<file path="src/rtl/mem_pkg.sv">
// Shared definitions for the memory arbiter: Ram access-size codes, requester IDs
// and the default starvation limit.
package mem_pkg;

  localparam logic [1:0] SZ_WORD = 2'b11;
  localparam logic [1:0] SZ_HALF = 2'b01;
  localparam logic [1:0] SZ_BYTE = 2'b00;

  typedef enum logic {
    REQ_I = 1'b0,
    REQ_D = 1'b1
  } req_id_e;

  localparam int STARVE_LIMIT_DEFAULT = 4;

endpackage

</file>
<file path="src/rtl/mem_arbiter_if.sv">
// Bus bundle between the I/D requesters, the arbiter and the Ram.
// The slave modport is the arbiter's view; master is the environment's view.
interface mem_arbiter_if #(
  parameter int AW = 32,
  parameter int DW = 32
);
  logic          IReq;
  logic [AW-1:0] IAddr;
  logic          IGnt;
  logic          IValid;
  logic [DW-1:0] IRData;
  logic          IErr;

  logic          DReq;
  logic          DWr;
  logic [1:0]    DSize;
  logic [AW-1:0] DAddr;
  logic [DW-1:0] DWData;
  logic          DGnt;
  logic          DValid;
  logic [DW-1:0] DRData;
  logic          DErr;

  logic          WE;
  logic [1:0]    RWHBS;
  logic [1:0]    WWHBS;
  logic [AW-1:0] RADDR;
  logic [AW-1:0] WADDR;
  logic [DW-1:0] DIN;
  logic [DW-1:0] DOUT;
  logic          RUnalExc;
  logic          WUnalExc;

  modport slave (
    input  IReq, IAddr, DReq, DWr, DSize, DAddr, DWData, DOUT, RUnalExc, WUnalExc,
    output IGnt, IValid, IRData, IErr, DGnt, DValid, DRData, DErr,
           WE, RWHBS, WWHBS, RADDR, WADDR, DIN
  );

  modport master (
    output IReq, IAddr, DReq, DWr, DSize, DAddr, DWData, DOUT, RUnalExc, WUnalExc,
    input  IGnt, IValid, IRData, IErr, DGnt, DValid, DRData, DErr,
           WE, RWHBS, WWHBS, RADDR, WADDR, DIN
  );

endinterface

</file>
<file path="src/rtl/mem_arb_resp.sv">
// One-cycle response slice: captures Ram read data and the unaligned flag at the
// grant edge and presents them with a single-cycle valid.
module mem_arb_resp #(
  parameter int DW = 32
) (
  input  logic          clk,
  input  logic          rst,
  input  logic          fire,
  input  logic          is_wr,
  input  logic [DW-1:0] rdata_in,
  input  logic          err_in,
  output logic          valid,
  output logic [DW-1:0] rdata,
  output logic          err
);

  logic          valid_q, valid_d;
  logic [DW-1:0] rdata_q, rdata_d;
  logic          err_q, err_d;

  always_comb begin
    valid_d = fire;
    rdata_d = rdata_q;
    err_d   = err_q;
    if (fire) begin
      err_d   = err_in;
      // Writes and faulting accesses never return Ram data.
      rdata_d = (err_in || is_wr) ? '0 : rdata_in;
    end
  end

  always_ff @(posedge clk or posedge rst) begin
    if (rst) begin
      valid_q <= 1'b0;
      rdata_q <= '0;
      err_q   <= 1'b0;
    end else begin
      valid_q <= valid_d;
      rdata_q <= rdata_d;
      err_q   <= err_d;
    end
  end

  assign valid = valid_q;
  assign rdata = rdata_q;
  assign err   = err_q;

endmodule

</file>
<file path="src/rtl/mem_arbiter.sv">
// Two-requester Ram arbiter: D has priority, I is forced through after STARVE_LIMIT
// consecutive D grants. Optional conflict counter behind MEM_ARB_PERF_EN.
module mem_arbiter
  import mem_pkg::*;
#(
  parameter int STARVE_LIMIT = STARVE_LIMIT_DEFAULT,
  parameter int AW = 32,
  parameter int DW = 32
) (
  input  logic CLK,
  input  logic RST,
  mem_arbiter_if.slave bus
`ifdef MEM_ARB_PERF_EN
  ,
  output logic [31:0] ConflictCnt
`endif
);

  localparam logic [3:0] LIMIT = 4'(STARVE_LIMIT);

  logic          d_gnt, i_gnt, d_rd, d_wr, d_err_in;
  logic [3:0]    starve_q, starve_d;
  logic [AW-1:0] raddr_q, raddr_d, waddr_q, waddr_d;
  logic [1:0]    rsize_q, rsize_d, wsize_q, wsize_d;
  logic [DW-1:0] din_q, din_d;

  always_comb begin
    d_gnt = bus.DReq && (!bus.IReq || (starve_q < LIMIT));
    i_gnt = bus.IReq && !d_gnt;
    d_rd  = d_gnt && !bus.DWr;
    d_wr  = d_gnt && bus.DWr;
  end

  // Counts D grants that overtook a waiting I; any I grant or idle I resets it.
  always_comb begin
    starve_d = starve_q;
    if (!bus.IReq || i_gnt) begin
      starve_d = '0;
    end else if (d_gnt && (starve_q < LIMIT)) begin
      starve_d = starve_q + 4'd1;
    end
  end

  always_comb begin
    raddr_d = raddr_q;
    rsize_d = rsize_q;
    waddr_d = waddr_q;
    wsize_d = wsize_q;
    din_d   = din_q;
    if (d_rd) begin
      raddr_d = bus.DAddr;
      rsize_d = bus.DSize;
    end else if (i_gnt) begin
      raddr_d = bus.IAddr;
      rsize_d = SZ_WORD;
    end
    if (d_wr) begin
      waddr_d = bus.DAddr;
      wsize_d = bus.DSize;
      din_d   = bus.DWData;
    end
  end

  always_ff @(posedge CLK or posedge RST) begin
    if (RST) begin
      starve_q <= '0;
      raddr_q  <= '0;
      rsize_q  <= '0;
      waddr_q  <= '0;
      wsize_q  <= '0;
      din_q    <= '0;
    end else begin
      starve_q <= starve_d;
      raddr_q  <= raddr_d;
      rsize_q  <= rsize_d;
      waddr_q  <= waddr_d;
      wsize_q  <= wsize_d;
      din_q    <= din_d;
    end
  end

  // Address/size go to the Ram in the grant cycle itself; idle cycles replay the last value.
  assign bus.IGnt  = i_gnt;
  assign bus.DGnt  = d_gnt;
  assign bus.RADDR = raddr_d;
  assign bus.RWHBS = rsize_d;
  assign bus.WADDR = waddr_d;
  assign bus.WWHBS = wsize_d;
  assign bus.DIN   = din_d;
  assign bus.WE    = d_wr && !bus.WUnalExc;

  assign d_err_in = bus.DWr ? bus.WUnalExc : bus.RUnalExc;

  mem_arb_resp #(.DW(DW)) u_resp_i (
    .clk      (CLK),
    .rst      (RST),
    .fire     (i_gnt),
    .is_wr    (1'b0),
    .rdata_in (bus.DOUT),
    .err_in   (bus.RUnalExc),
    .valid    (bus.IValid),
    .rdata    (bus.IRData),
    .err      (bus.IErr)
  );

  mem_arb_resp #(.DW(DW)) u_resp_d (
    .clk      (CLK),
    .rst      (RST),
    .fire     (d_gnt),
    .is_wr    (bus.DWr),
    .rdata_in (bus.DOUT),
    .err_in   (d_err_in),
    .valid    (bus.DValid),
    .rdata    (bus.DRData),
    .err      (bus.DErr)
  );

`ifdef MEM_ARB_PERF_EN
  logic [31:0] conflict_q, conflict_d;

  assign conflict_d = conflict_q + {31'b0, bus.IReq & bus.DReq};

  always_ff @(posedge CLK or posedge RST) begin
    if (RST) begin
      conflict_q <= '0;
    end else begin
      conflict_q <= conflict_d;
    end
  end

  assign ConflictCnt = conflict_q;
`endif

endmodule

</file>
<file path="src/flat_wrapper.sv">
// flat-port wrapper written by rule: the top's interface ports become plain ports
module mem_arbiter_flat import mem_pkg::*;
#(
  parameter int STARVE_LIMIT = STARVE_LIMIT_DEFAULT,
  parameter int AW = 32,
  parameter int DW = 32
)
  (CLK, RST, bus_IReq, bus_IAddr, bus_DReq, bus_DWr, bus_DSize, bus_DAddr, bus_DWData, bus_DOUT, bus_RUnalExc, bus_WUnalExc, bus_IGnt, bus_IValid, bus_IRData, bus_IErr, bus_DGnt, bus_DValid, bus_DRData, bus_DErr, bus_WE, bus_RWHBS, bus_WWHBS, bus_RADDR, bus_WADDR, bus_DIN);
  mem_arbiter_if #(.AW(AW), .DW(DW)) bus_i ();
  input  logic CLK;
  input  logic RST;
  input wire logic [$bits(bus_i.IReq)-1:0] bus_IReq;
  input wire logic [$bits(bus_i.IAddr)-1:0] bus_IAddr;
  input wire logic [$bits(bus_i.DReq)-1:0] bus_DReq;
  input wire logic [$bits(bus_i.DWr)-1:0] bus_DWr;
  input wire logic [$bits(bus_i.DSize)-1:0] bus_DSize;
  input wire logic [$bits(bus_i.DAddr)-1:0] bus_DAddr;
  input wire logic [$bits(bus_i.DWData)-1:0] bus_DWData;
  input wire logic [$bits(bus_i.DOUT)-1:0] bus_DOUT;
  input wire logic [$bits(bus_i.RUnalExc)-1:0] bus_RUnalExc;
  input wire logic [$bits(bus_i.WUnalExc)-1:0] bus_WUnalExc;
  output wire logic [$bits(bus_i.IGnt)-1:0] bus_IGnt;
  output wire logic [$bits(bus_i.IValid)-1:0] bus_IValid;
  output wire logic [$bits(bus_i.IRData)-1:0] bus_IRData;
  output wire logic [$bits(bus_i.IErr)-1:0] bus_IErr;
  output wire logic [$bits(bus_i.DGnt)-1:0] bus_DGnt;
  output wire logic [$bits(bus_i.DValid)-1:0] bus_DValid;
  output wire logic [$bits(bus_i.DRData)-1:0] bus_DRData;
  output wire logic [$bits(bus_i.DErr)-1:0] bus_DErr;
  output wire logic [$bits(bus_i.WE)-1:0] bus_WE;
  output wire logic [$bits(bus_i.RWHBS)-1:0] bus_RWHBS;
  output wire logic [$bits(bus_i.WWHBS)-1:0] bus_WWHBS;
  output wire logic [$bits(bus_i.RADDR)-1:0] bus_RADDR;
  output wire logic [$bits(bus_i.WADDR)-1:0] bus_WADDR;
  output wire logic [$bits(bus_i.DIN)-1:0] bus_DIN;
  assign bus_i.IReq = bus_IReq;
  assign bus_i.IAddr = bus_IAddr;
  assign bus_i.DReq = bus_DReq;
  assign bus_i.DWr = bus_DWr;
  assign bus_i.DSize = bus_DSize;
  assign bus_i.DAddr = bus_DAddr;
  assign bus_i.DWData = bus_DWData;
  assign bus_i.DOUT = bus_DOUT;
  assign bus_i.RUnalExc = bus_RUnalExc;
  assign bus_i.WUnalExc = bus_WUnalExc;
  assign bus_IGnt = bus_i.IGnt;
  assign bus_IValid = bus_i.IValid;
  assign bus_IRData = bus_i.IRData;
  assign bus_IErr = bus_i.IErr;
  assign bus_DGnt = bus_i.DGnt;
  assign bus_DValid = bus_i.DValid;
  assign bus_DRData = bus_i.DRData;
  assign bus_DErr = bus_i.DErr;
  assign bus_WE = bus_i.WE;
  assign bus_RWHBS = bus_i.RWHBS;
  assign bus_WWHBS = bus_i.WWHBS;
  assign bus_RADDR = bus_i.RADDR;
  assign bus_WADDR = bus_i.WADDR;
  assign bus_DIN = bus_i.DIN;
  mem_arbiter #(.STARVE_LIMIT(STARVE_LIMIT), .AW(AW), .DW(DW)) u_core (.CLK(CLK), .RST(RST), .bus(bus_i));
endmodule
</file>
<file path="config.mk">
export PLATFORM = asap7
export DESIGN_NAME = mem_arbiter_flat
export DESIGN_NICKNAME = d
export VERILOG_FILES = /design/src/rtl/mem_pkg.sv /design/src/rtl/mem_arbiter_if.sv /design/src/rtl/mem_arb_resp.sv /design/src/rtl/mem_arbiter.sv /design/src/flat_wrapper.sv
export SDC_FILE = /design/constraint.sdc
export NUM_CORES = 1
export LEC_CHECK = 0
export ABC_AREA = 1
export BUFFER_PORTS_ARGS = -buffer_cell BUFx2_ASAP7_75t_R
export CAP_MARGIN = 0
export CORE_MARGIN = 1
export CORE_UTILIZATION = 54
export CORNER = WC
export DETAILED_ROUTE_END_ITERATION = 7
export PLACE_DENSITY = 0.83
export REMOVE_ABC_BUFFERS = 1
export SETUP_SLACK_MARGIN = 30.0
export SYNTH_ARGS = -nofsm -noshare
export SYNTH_HDL_FRONTEND = slang
export SYNTH_HIERARCHICAL = 1
export SYNTH_MINIMUM_KEEP_SIZE = 0
export SYNTH_SLANG_ARGS = --single-unit
</file>
<file path="constraint.sdc">
# times in ps, capacitances in fF
create_clock -name CLK -period 730 [get_ports CLK]
set_clock_uncertainty 15 [all_clocks]
set_input_delay 182.5 -clock CLK [delete_from_list [all_inputs] [get_ports CLK]]
set_output_delay 182.5 -clock CLK [all_outputs]
set_load 2 [all_outputs]
</file>
# Yosys cells after proc, flatten, opt, wreduce, memory -nomap -nowiden
# Cells that the tools add are included.
[op_classes]
addsub = 1
order_cmp = 1
mux = 12
n_reduce_logical = 14
[op_table]
columns = ["op", "count"]
rows = [
  ["two-way mux 32 bit", 6],
  ["two-way mux 4 bit", 2],
  ["logical AND 1 bit", 6],
  ["two-way mux 2 bit", 3],
  ["adder 4 x 1 -> 4 bit (second input constant)", 1],
  ["zero test 1 bit", 4],
  ["< comparator 4 x 3 -> 1 bit (second input constant)", 1],
  ["logical OR 1 bit", 3],
  ["nonzero test 2 bit", 1],
  ["two-way mux 1 bit", 1],
]
[totals]
reg_bits = 172
in_bits = 137
out_inout_bits = 171
word_cells = 40

# Depth between registers and ports, before layout
# Gate-level depths: netlist of the first run.
[depth]
word_depth = 7
mapped_depth = 9
mapped_depth_nobuf = 5

# By module
# Netlist of the first run, hierarchy kept.
[by_module_without_submodules]
columns = ["mod", "instances", "cells_each", "area_each_um2", "seq_area_each_um2"]
rows = [
  ["mem_arbiter", 1, 569, 83.675, 39.045],
  ["mem_arb_resp", 2, 181, 25.792, 12.889],
]

# Worst setup path before layout of the first run
# OpenSTA, ideal clock, no wires.
[synth_timing]
kind = "input to output"
from = "input bus_DReq"
to = "output bus_WADDR[10]"
arrival_ps = 426.2
required_ps = 532.5
slack_ps = 106.3
path_stages = 7
n_path_buf = 3
cell_sequence = "BUFx4f -> INVx1 -> AOI21x1 -> NAND2x1 -> BUFx6f -> BUFx6f -> OAI21x1"
[synth_between]
elab_chain_len = 3
[synth_lines]
columns = ["element", "line_no", "source"]
rows = [
  ["start: declaration", "flat_wrapper.sv:14", "input wire logic [$bits(bus_i.DReq)-1:0] bus_DReq;"],
  ["logical AND 1 bit", "mem_arbiter.sv:28", "d_gnt = bus.DReq && (!bus.IReq || (starve_q < LIMIT));"],
  ["logical AND 1 bit", "mem_arbiter.sv:31", "d_wr = d_gnt && bus.DWr;"],
  ["two-way mux 32 bit", "mem_arbiter.sv:57", "if (d_wr) begin"],
  ["end: declaration", "flat_wrapper.sv:34", "output wire logic [$bits(bus_i.WADDR)-1:0] bus_WADDR;"],
]
# Every way passes these cells.

# Final worst setup path of the first run
[layout_timing]
from = "register u_core.starve_q[2]"
to = "output bus_WADDR[19]"
[layout_between]
elab_chain_len = 5
[layout_lines]
columns = ["element", "line_no", "source"]
rows = [
  ["start: declaration", "mem_arbiter.sv:22", "logic [3:0] starve_q, starve_d;"],
  ["start signal: assignment", "mem_arbiter.sv:73", "starve_q <= starve_d;"],
  ["< comparator 4 x 3 -> 1 bit", "mem_arbiter.sv:28", ""],
  ["logical OR 1 bit", "mem_arbiter.sv:28", ""],
  ["logical AND 1 bit", "mem_arbiter.sv:28", ""],
  ["logical AND 1 bit", "mem_arbiter.sv:31", ""],
  ["two-way mux 32 bit", "mem_arbiter.sv:57", ""],
]
# Every way passes these cells.

==> results.md, run 1 <==
- TritonCTS clock tree: built
- Worst VDD drop: ~1.4 mV
- Synth Area per Inst: 0.1453 µm²
- Vias in the first global route: 9433
- Fmax achieved: 1397 MHz
- Clock slew at reported path FFs: 27 ps
- Crit share post-route: a little under 100%
- GPL Wtd Cong: just under 0.6
- Total iterations of the first detailed-routing run: 4
- Final Hold Viols: 0
- Post-Place Cells: 1483
- Slowest-stage cell, CP: DFFASRHQNx1
- Vias: 9835
- Rel. slew slack: 4.989%
- Area Overhead vs Synth: 26.15%
- Fill cell count: 1244
- Pwr per Cell Area: roughly 3000 nW/µm²
- Yosys top cell by area: DFFASRHQNx1
- Worst-Margin Slew: 304.0 ps
- Die area: 317.8 µm²
- Most common cell after layout, fill and taps aside: BUFx2
- Max FO, Critical Path: 58
- Drt first-iter violations: 179
- Cts bufs inserted: 17
- Longest Clk Path Bufs: 2
- R2R cell count: 7
- Critical path required time: 533 ps
- Min-delay src: bus_DWData[9]
- Largest net degree at the start of global routing: 68
- # DRC: 0
- CP Buf/Inv Count: 3
- Synthesis warning total: 35
- Ranking of synthesized cells by area: DFFASRHQNx1, OAI21x1, NAND2x1
- Finished Cell Area: approximately 170 µm²
- GRT Total Usage: 12.07%
- H-tree depth: 4
- Starting Density: 54.78%
- Pwr Total: 523.5 µW
- Core ar.: 246.9 µm²
- # setup viols final: 0
- Proportion of layout cells with a drive suffix above 1: between 20% and 30%
- Setup slack, reg-to-reg: roughly 200 ps
- Outcome: complete, no violations
- Most frequent cells in the layout: BUFx2, INVx1, DFFASRHQNx1, TIEHIx1, NAND2x1
- Leakage power: 1.552 µW
- Crit Reg-Reg Startpoint: u_core/starve_q[2]
- Routed WL per cell: 2.117 µm
- Unrepaired setup endpoints after global routing: yes
- Final Critical Period: 716.0 ps
- Port bufs: slightly above 300
- # IOs: between 300 and 400
- Fin cells: roughly 1500
- Hpwl dp: about 2.4 mm
- Via density: 6.483
- R2R Path End: u_core/u_resp_d/err
- Slew Viols, Final: 0
- Max Cap Viol: 0
- #FFs+latches synth: 171
- Mapped cell area: 135.3 µm²
- Dpl cell area: 163.9 µm²
- Grt total ovfl: 0
- Family with the most delay on the worst path: buffers and inverters
- Hold Path Sink: u_core/din_q[9]
- Crit path launch type: flip-flop
- Share of the synthesized area in the top cell type: 47.92%
- Routed wire length: about 3.2 mm
- First-pass GRT wire length: 4.935 mm
- Site row count: 58
- Post-synth cell types: 23
- CP Cell Sequence: INVx2 > AOI21x1 > BUFx12 > AO21x1 > OAI21x1 > BUFx2
- Cells after synthesis: 931
- Routed Antenna Nets: 0
- Ant. Diodes: 0
- Worst-Skew Late Latency: 124 ps
- Crit path arrival time: 518 ps
- Hold Crit Class: in -> reg
- Height of the die: about 18 µm
- Crit end category: output port
- Layout Nets: roughly 1500
- Cells on Worst Hold Path: 3
- Die Wd: 17.83 µm
- Register area share after synthesis: 47.92%
- Crit-path max cell delay: around 100 ps
- Crit Path Category: reg -> out
- Clock Sink Count: 171
- CTS root buffer: BUFx4
## layout make-up
class	instances	area [µm²]	area share [%]
clock buffer	18	3.572	2.093
clock inverter	13	2.362	1.384
inverter	183	8.252	4.836
multi-input combinational	508	54.78	32.10
sequential	171	64.82	37.99
tap	116	3.383	1.982
tie	172	7.523	4.409
timing repair buffer	336	25.94	15.20
## what timing repair did
item / CTS / global route
pin swaps: 1 / 0
setup buffers: 1 / 1
endpoints found under the setup margin: 100 / 101
gates resized for setup: 17 / 7
hold buffers: 0 / 0
gates cloned: 0 / 1
## layer usage
layer | vias to the layer above | GRT usage [%] | routed length (µm)
M2 | 5222 | 25.10 | 1012
M5 | 4 | 4.358 | 179
M4 | 202 | 6.500 | 449
M6 | 0 | 0.2129 | 7
M7 | - | 0 | 0
M3 | 775 | 23.79 | 1562
M1 | 3632 | - | -
## flip-flops by register name, summed over array words and instances, names as in the netlist, 2 cells and up
name and cells:
u_core/rsize_q 2, u_core/din_q 32, u_core/waddr_q 32, u_core/starve_q 3, u_core/u_resp_i/rdata 32, u_core/wsize_q 2, u_core/u_resp_d/rdata 32, u_core/raddr_q 32
## synth_stat cells, drive strengths merged
cell / number
AOI211: 32
AND4: 1
NAND2: 170
INV: 183
AND3: 1
AND5: 1
BUF: 65
NOR2: 33
AOI21: 4
NAND3: 34
AO21: 67
OAI21: 162
AND2: 3
TIELO: 1
TIEHI: 3
DFFASRHQN: 171
## how the worst max path moves through the flow
stage | from | to | slack, ps | depth (start not counted)
final | u_core/starve_q[2] | bus_WADDR[19] | 14 | 6
after global routing | u_core/starve_q[2] | bus_WADDR[3] | -1 | 6
after CTS | u_core/starve_q[2] | bus_RADDR[29] | 19 | 7
after detailed placement | bus_IReq | bus_DIN[27] | 5 | 6
after global placement | bus_DReq | bus_WADDR[21] | 8 | 7
after floorplan | u_core/starve_q[2] | bus_DIN[0] | -1123 | 4
## tightest hold or removal path, stage by stage
cell and delay, ps:
BUFx2 23, INVx1 13, OAI21x1 15
## power by group
group / total [µW] / internal (µW) / switching (µW)
combinational: 148 / 55.9 / 90.8
clock: 179 / 89.0 / 89.7
sequential: 197 / 189 / 7.36
## through the flow
step / TNS (ps) / utilization (%) / hold WS [ps] / setup WS (ps)
CTS: 0 / 68.96 / 63.97 / 19.46
finish: 0 / 69.10 / 66.96 / 14.04
detailed placement: 0 / 66.38 / 79.86 / 4.629
global placement: 0 / 66.38 / 78.68 / 7.744
global route: -3.905 / 69.10 / 60.64 / -1.286
floorplan: -223337 / - / 83.55 / -1123
## logic make-up after synthesis
family | count (synthesis) | synth area share, %
DFF | 171 | 47.92
AOI/OAI and AO/OA | 265 | 22.79
and+or+nand+nor | 243 | 17.71
buffers and inverters | 248 | 11.45
other | 4 | 0.1294
(Power assumes the default switching activity.)
==> inputs of run 2 (changes only) <==
--- a/constraint.sdc
+++ b/constraint.sdc
@@ -4,3 +4,3 @@
 set_input_delay 182.5 -clock CLK [delete_from_list [all_inputs] [get_ports CLK]]
 set_output_delay 182.5 -clock CLK [all_outputs]
-set_load 2 [all_outputs]
+set_load 0.5 [all_outputs]
==> run 2 against run 1 <==
Combinational power is 8% lower. Clock power hardly changed. Critical path depth is 3 higher. Highest routed layer is now M5.
==> results.md, run 2 (same netlist as run 1, synthesis figures left out) <==
- CP Cell Sequence: BUFx2 > BUFx8 > AOI21x1 > BUFx6f > BUFx6f > NOR2x1 > OAI21x1 > NAND2x1 > BUFx2
- Starting Density: 54.78% (unchanged)
- Clock slew at reported path FFs: 29 ps (+2 ps)
- # setup viols final: 0 (unchanged)
- Area Overhead vs Synth: 27.65%
- Combinational Power Share: 26.5% (-1.7 points)
- P_int: 334.0 µW (about the same)
- Site row count: 58 (unchanged)
- Cts bufs inserted: 17 (unchanged)
- Outcome: complete, no violations
- GPL Wtd Cong: 0.5912 (+0.58%)
- Routed WL per cell: 2.141 µm (+1.1%)
- Max FO, Critical Path: 34 (-41%)
- Layout Nets: 1541 (+0.98%)
- Sw Ratio: 34.78% (-1.1 points)
- Pwr per Cell Area: 2980 nW/µm² (-2.9%)
- Longest Clk Path Bufs: 2 (unchanged)
- Largest net degree at the start of global routing: 68 (unchanged)
- Post-Place Cells: 1482 (-0.067%)
- Total iterations of the first detailed-routing run: 4 (unchanged)
- Crit Path Category: in -> out
- Crit share post-route: 95.48% (-2.6 points)
- Hold Crit Class: in -> reg
- Critical path required time: 533 ps (about the same)
- Clock power frac: 35.3% (+1.1 points)
- Family with the most delay on the worst path: buffers and inverters
- Clock Sink Count: 171 (unchanged)
- CTS root buffer: BUFx4
- First-pass GRT wire length: 4.934 mm (about the same)
- Grt total ovfl: 0 (unchanged)
- Crit path arrival time: 500 ps (-19 ps)
- Slowest-stage cell, CP: BUFx8
- Rel. slew slack: 14.19% (+9.2 points)
- Final Hold Viols: 0 (unchanged)
- Hpwl dp: 2.369 mm (-1.7%)
- Die area: 317.8 µm² (unchanged)
- Port bufs: 307 (unchanged)
- Worst-Margin Slew: 274.6 ps (-29.45 ps)
- Routed wire length: 3.282 mm (+2.2%)
- Crit-path max cell delay: 58 ps (-46 ps)
- # DRC: 0 (unchanged)
- H-tree depth: 4 (unchanged)
- # IOs: 308 (unchanged)
- Worst VDD drop: 1.401 mV (+3.0%)
- Leakage power: 1.601 µW (+3.2%)
- Fin cells: 1533 (+1.1%)
- Vias in the first global route: 9431 (-0.021%)
- Unrepaired setup endpoints after global routing: yes
- Fill cell count: 1244 (unchanged)
- Seq pwr share: 38.2% (+0.6 points)
- Sw Pwr: 179.0 µW (-4.7%)
- Height of the die: 17.83 µm (unchanged)
- Fmax achieved: 1435 MHz (+2.7%)
- Vias: 10033 (+2.0%)
- Drt first-iter violations: 175 (-2.2%)
- Crit end category: output port
- CTS Hold Bufs: 0 (unchanged)
- Most frequent cells in the layout: BUFx2, INVx1, DFFASRHQNx1, TIEHIx1, NAND2x1
- CP Buf/Inv Count: 5 (+2)
- Core ar.: 246.9 µm² (unchanged)
- GRT Total Usage: 12.01% (-0.060 points)
- Hold slack final: 64.55 ps (-2.405 ps)
- Routed Antenna Nets: 0 (unchanged)
- Die Wd: 17.83 µm (unchanged)
- Crit path launch type: input port
- Final Critical Period: 697.0 ps (-18.95 ps)
- TritonCTS clock tree: built
- Via density: 6.545 (+0.95%)
- Ant. Diodes: 0 (unchanged)
- Most common cell after layout, fill and taps aside: BUFx2
- Fin Setup TNS: 0 ps (unchanged)
- Slew Viols, Final: 0 (unchanged)
- Max Cap Viol: 0 (unchanged)
- Proportion of layout cells with a drive suffix above 1: 28.37% (+0.89 points)
- Worst-Skew Late Latency: 126 ps (+2 ps)
-- run 2: cell count changes in the layout (fill, tap and decap cells not counted), moves of 3 or more --
cell    change
BUFx2       +8
INVx4       +5
INVx3       -4
BUFx4f      +3
INVx8       +3
-- run 2: final timing paths --
check / slack (ps) / cells after the start / start / to
hold reg to reg: 79 / 2 / u_core/din_q[31] / u_core/din_q[31]
max in group asynchronous: 420 / 3 / RST / u_core/raddr_q[13]
setup reg to reg: 209 / 10 / u_core/starve_q[2] / u_core/u_resp_i/rdata[1]
setup / recovery: 33 / 9 / bus_DReq / bus_RADDR[30]
min in group asynchronous: 90 / 2 / RST / u_core/raddr_q[3]
hold / removal: 65 / 3 / bus_DWData[9] / u_core/din_q[9]
-- run 2: layout make-up --
cell class	count	area [µm²]	area share, %
clock buffer	18	3.441	1.993
clock inverter	14	2.406	1.393
inverter	183	8.252	4.780
multi-input combinational	508	54.84	31.76
sequential	171	64.82	37.54
tap	116	3.383	1.959
tie	172	7.523	4.357
timing repair buffer	351	27.99	16.21
-- run 2: power by group through the flow --
stage / combinational (µW) / sequential (µW) / clock (µW)
2_1_floorplan: 80.9 / 200 / 0
3_3_place_gp: 131 / 200 / 0
3_5_place_dp: 132 / 201 / 0
4_1_cts: 133 / 197 / 182
5_1_grt: 144 / 198 / 189
6_report: 136 / 197 / 182
-- run 2: timing repair --
action                                  in CTS  in global routing
gates cloned                                 0                  7
pin swaps                                    1                  5
setup buffers                                1                 11
resized for setup                           17                 30
endpoints found under the setup margin     100                100
-- run 2: metrics by stage --
| step | power, µW | utilization (%) | worst slack, ps | area, µm² |
|---|---|---|---|---|
| after floorplan | 281.2 | - | -1076 | 135.3 |
| after global placement | 330.9 | 66.37 | 13.61 | 163.9 |
| after detailed placement | 332.6 | 66.37 | 13.27 | 163.9 |
| after CTS | 511.7 | 68.91 | 24.30 | 170.2 |
| after global routing | 530.0 | 69.92 | 23.63 | 172.7 |
| final | 514.5 | 69.92 | 32.99 | 172.7 |
-- run 2: tightest hold or removal path: stages --
cell,delay [ps]
BUFx2,23
INVx1,12
OAI21x1,15
-- run 2: layer usage --
layer / wire [µm] / track usage [%] / vias to the layer above
M7: 0 / 0 / -
M6: 0 / 0 / 0
M5: 187 / 4.586 / 0
M4: 460 / 6.745 / 211
M3: 1594 / 23.25 / 796
M2: 1039 / 25.12 / 5363
M1: - / - / 3663
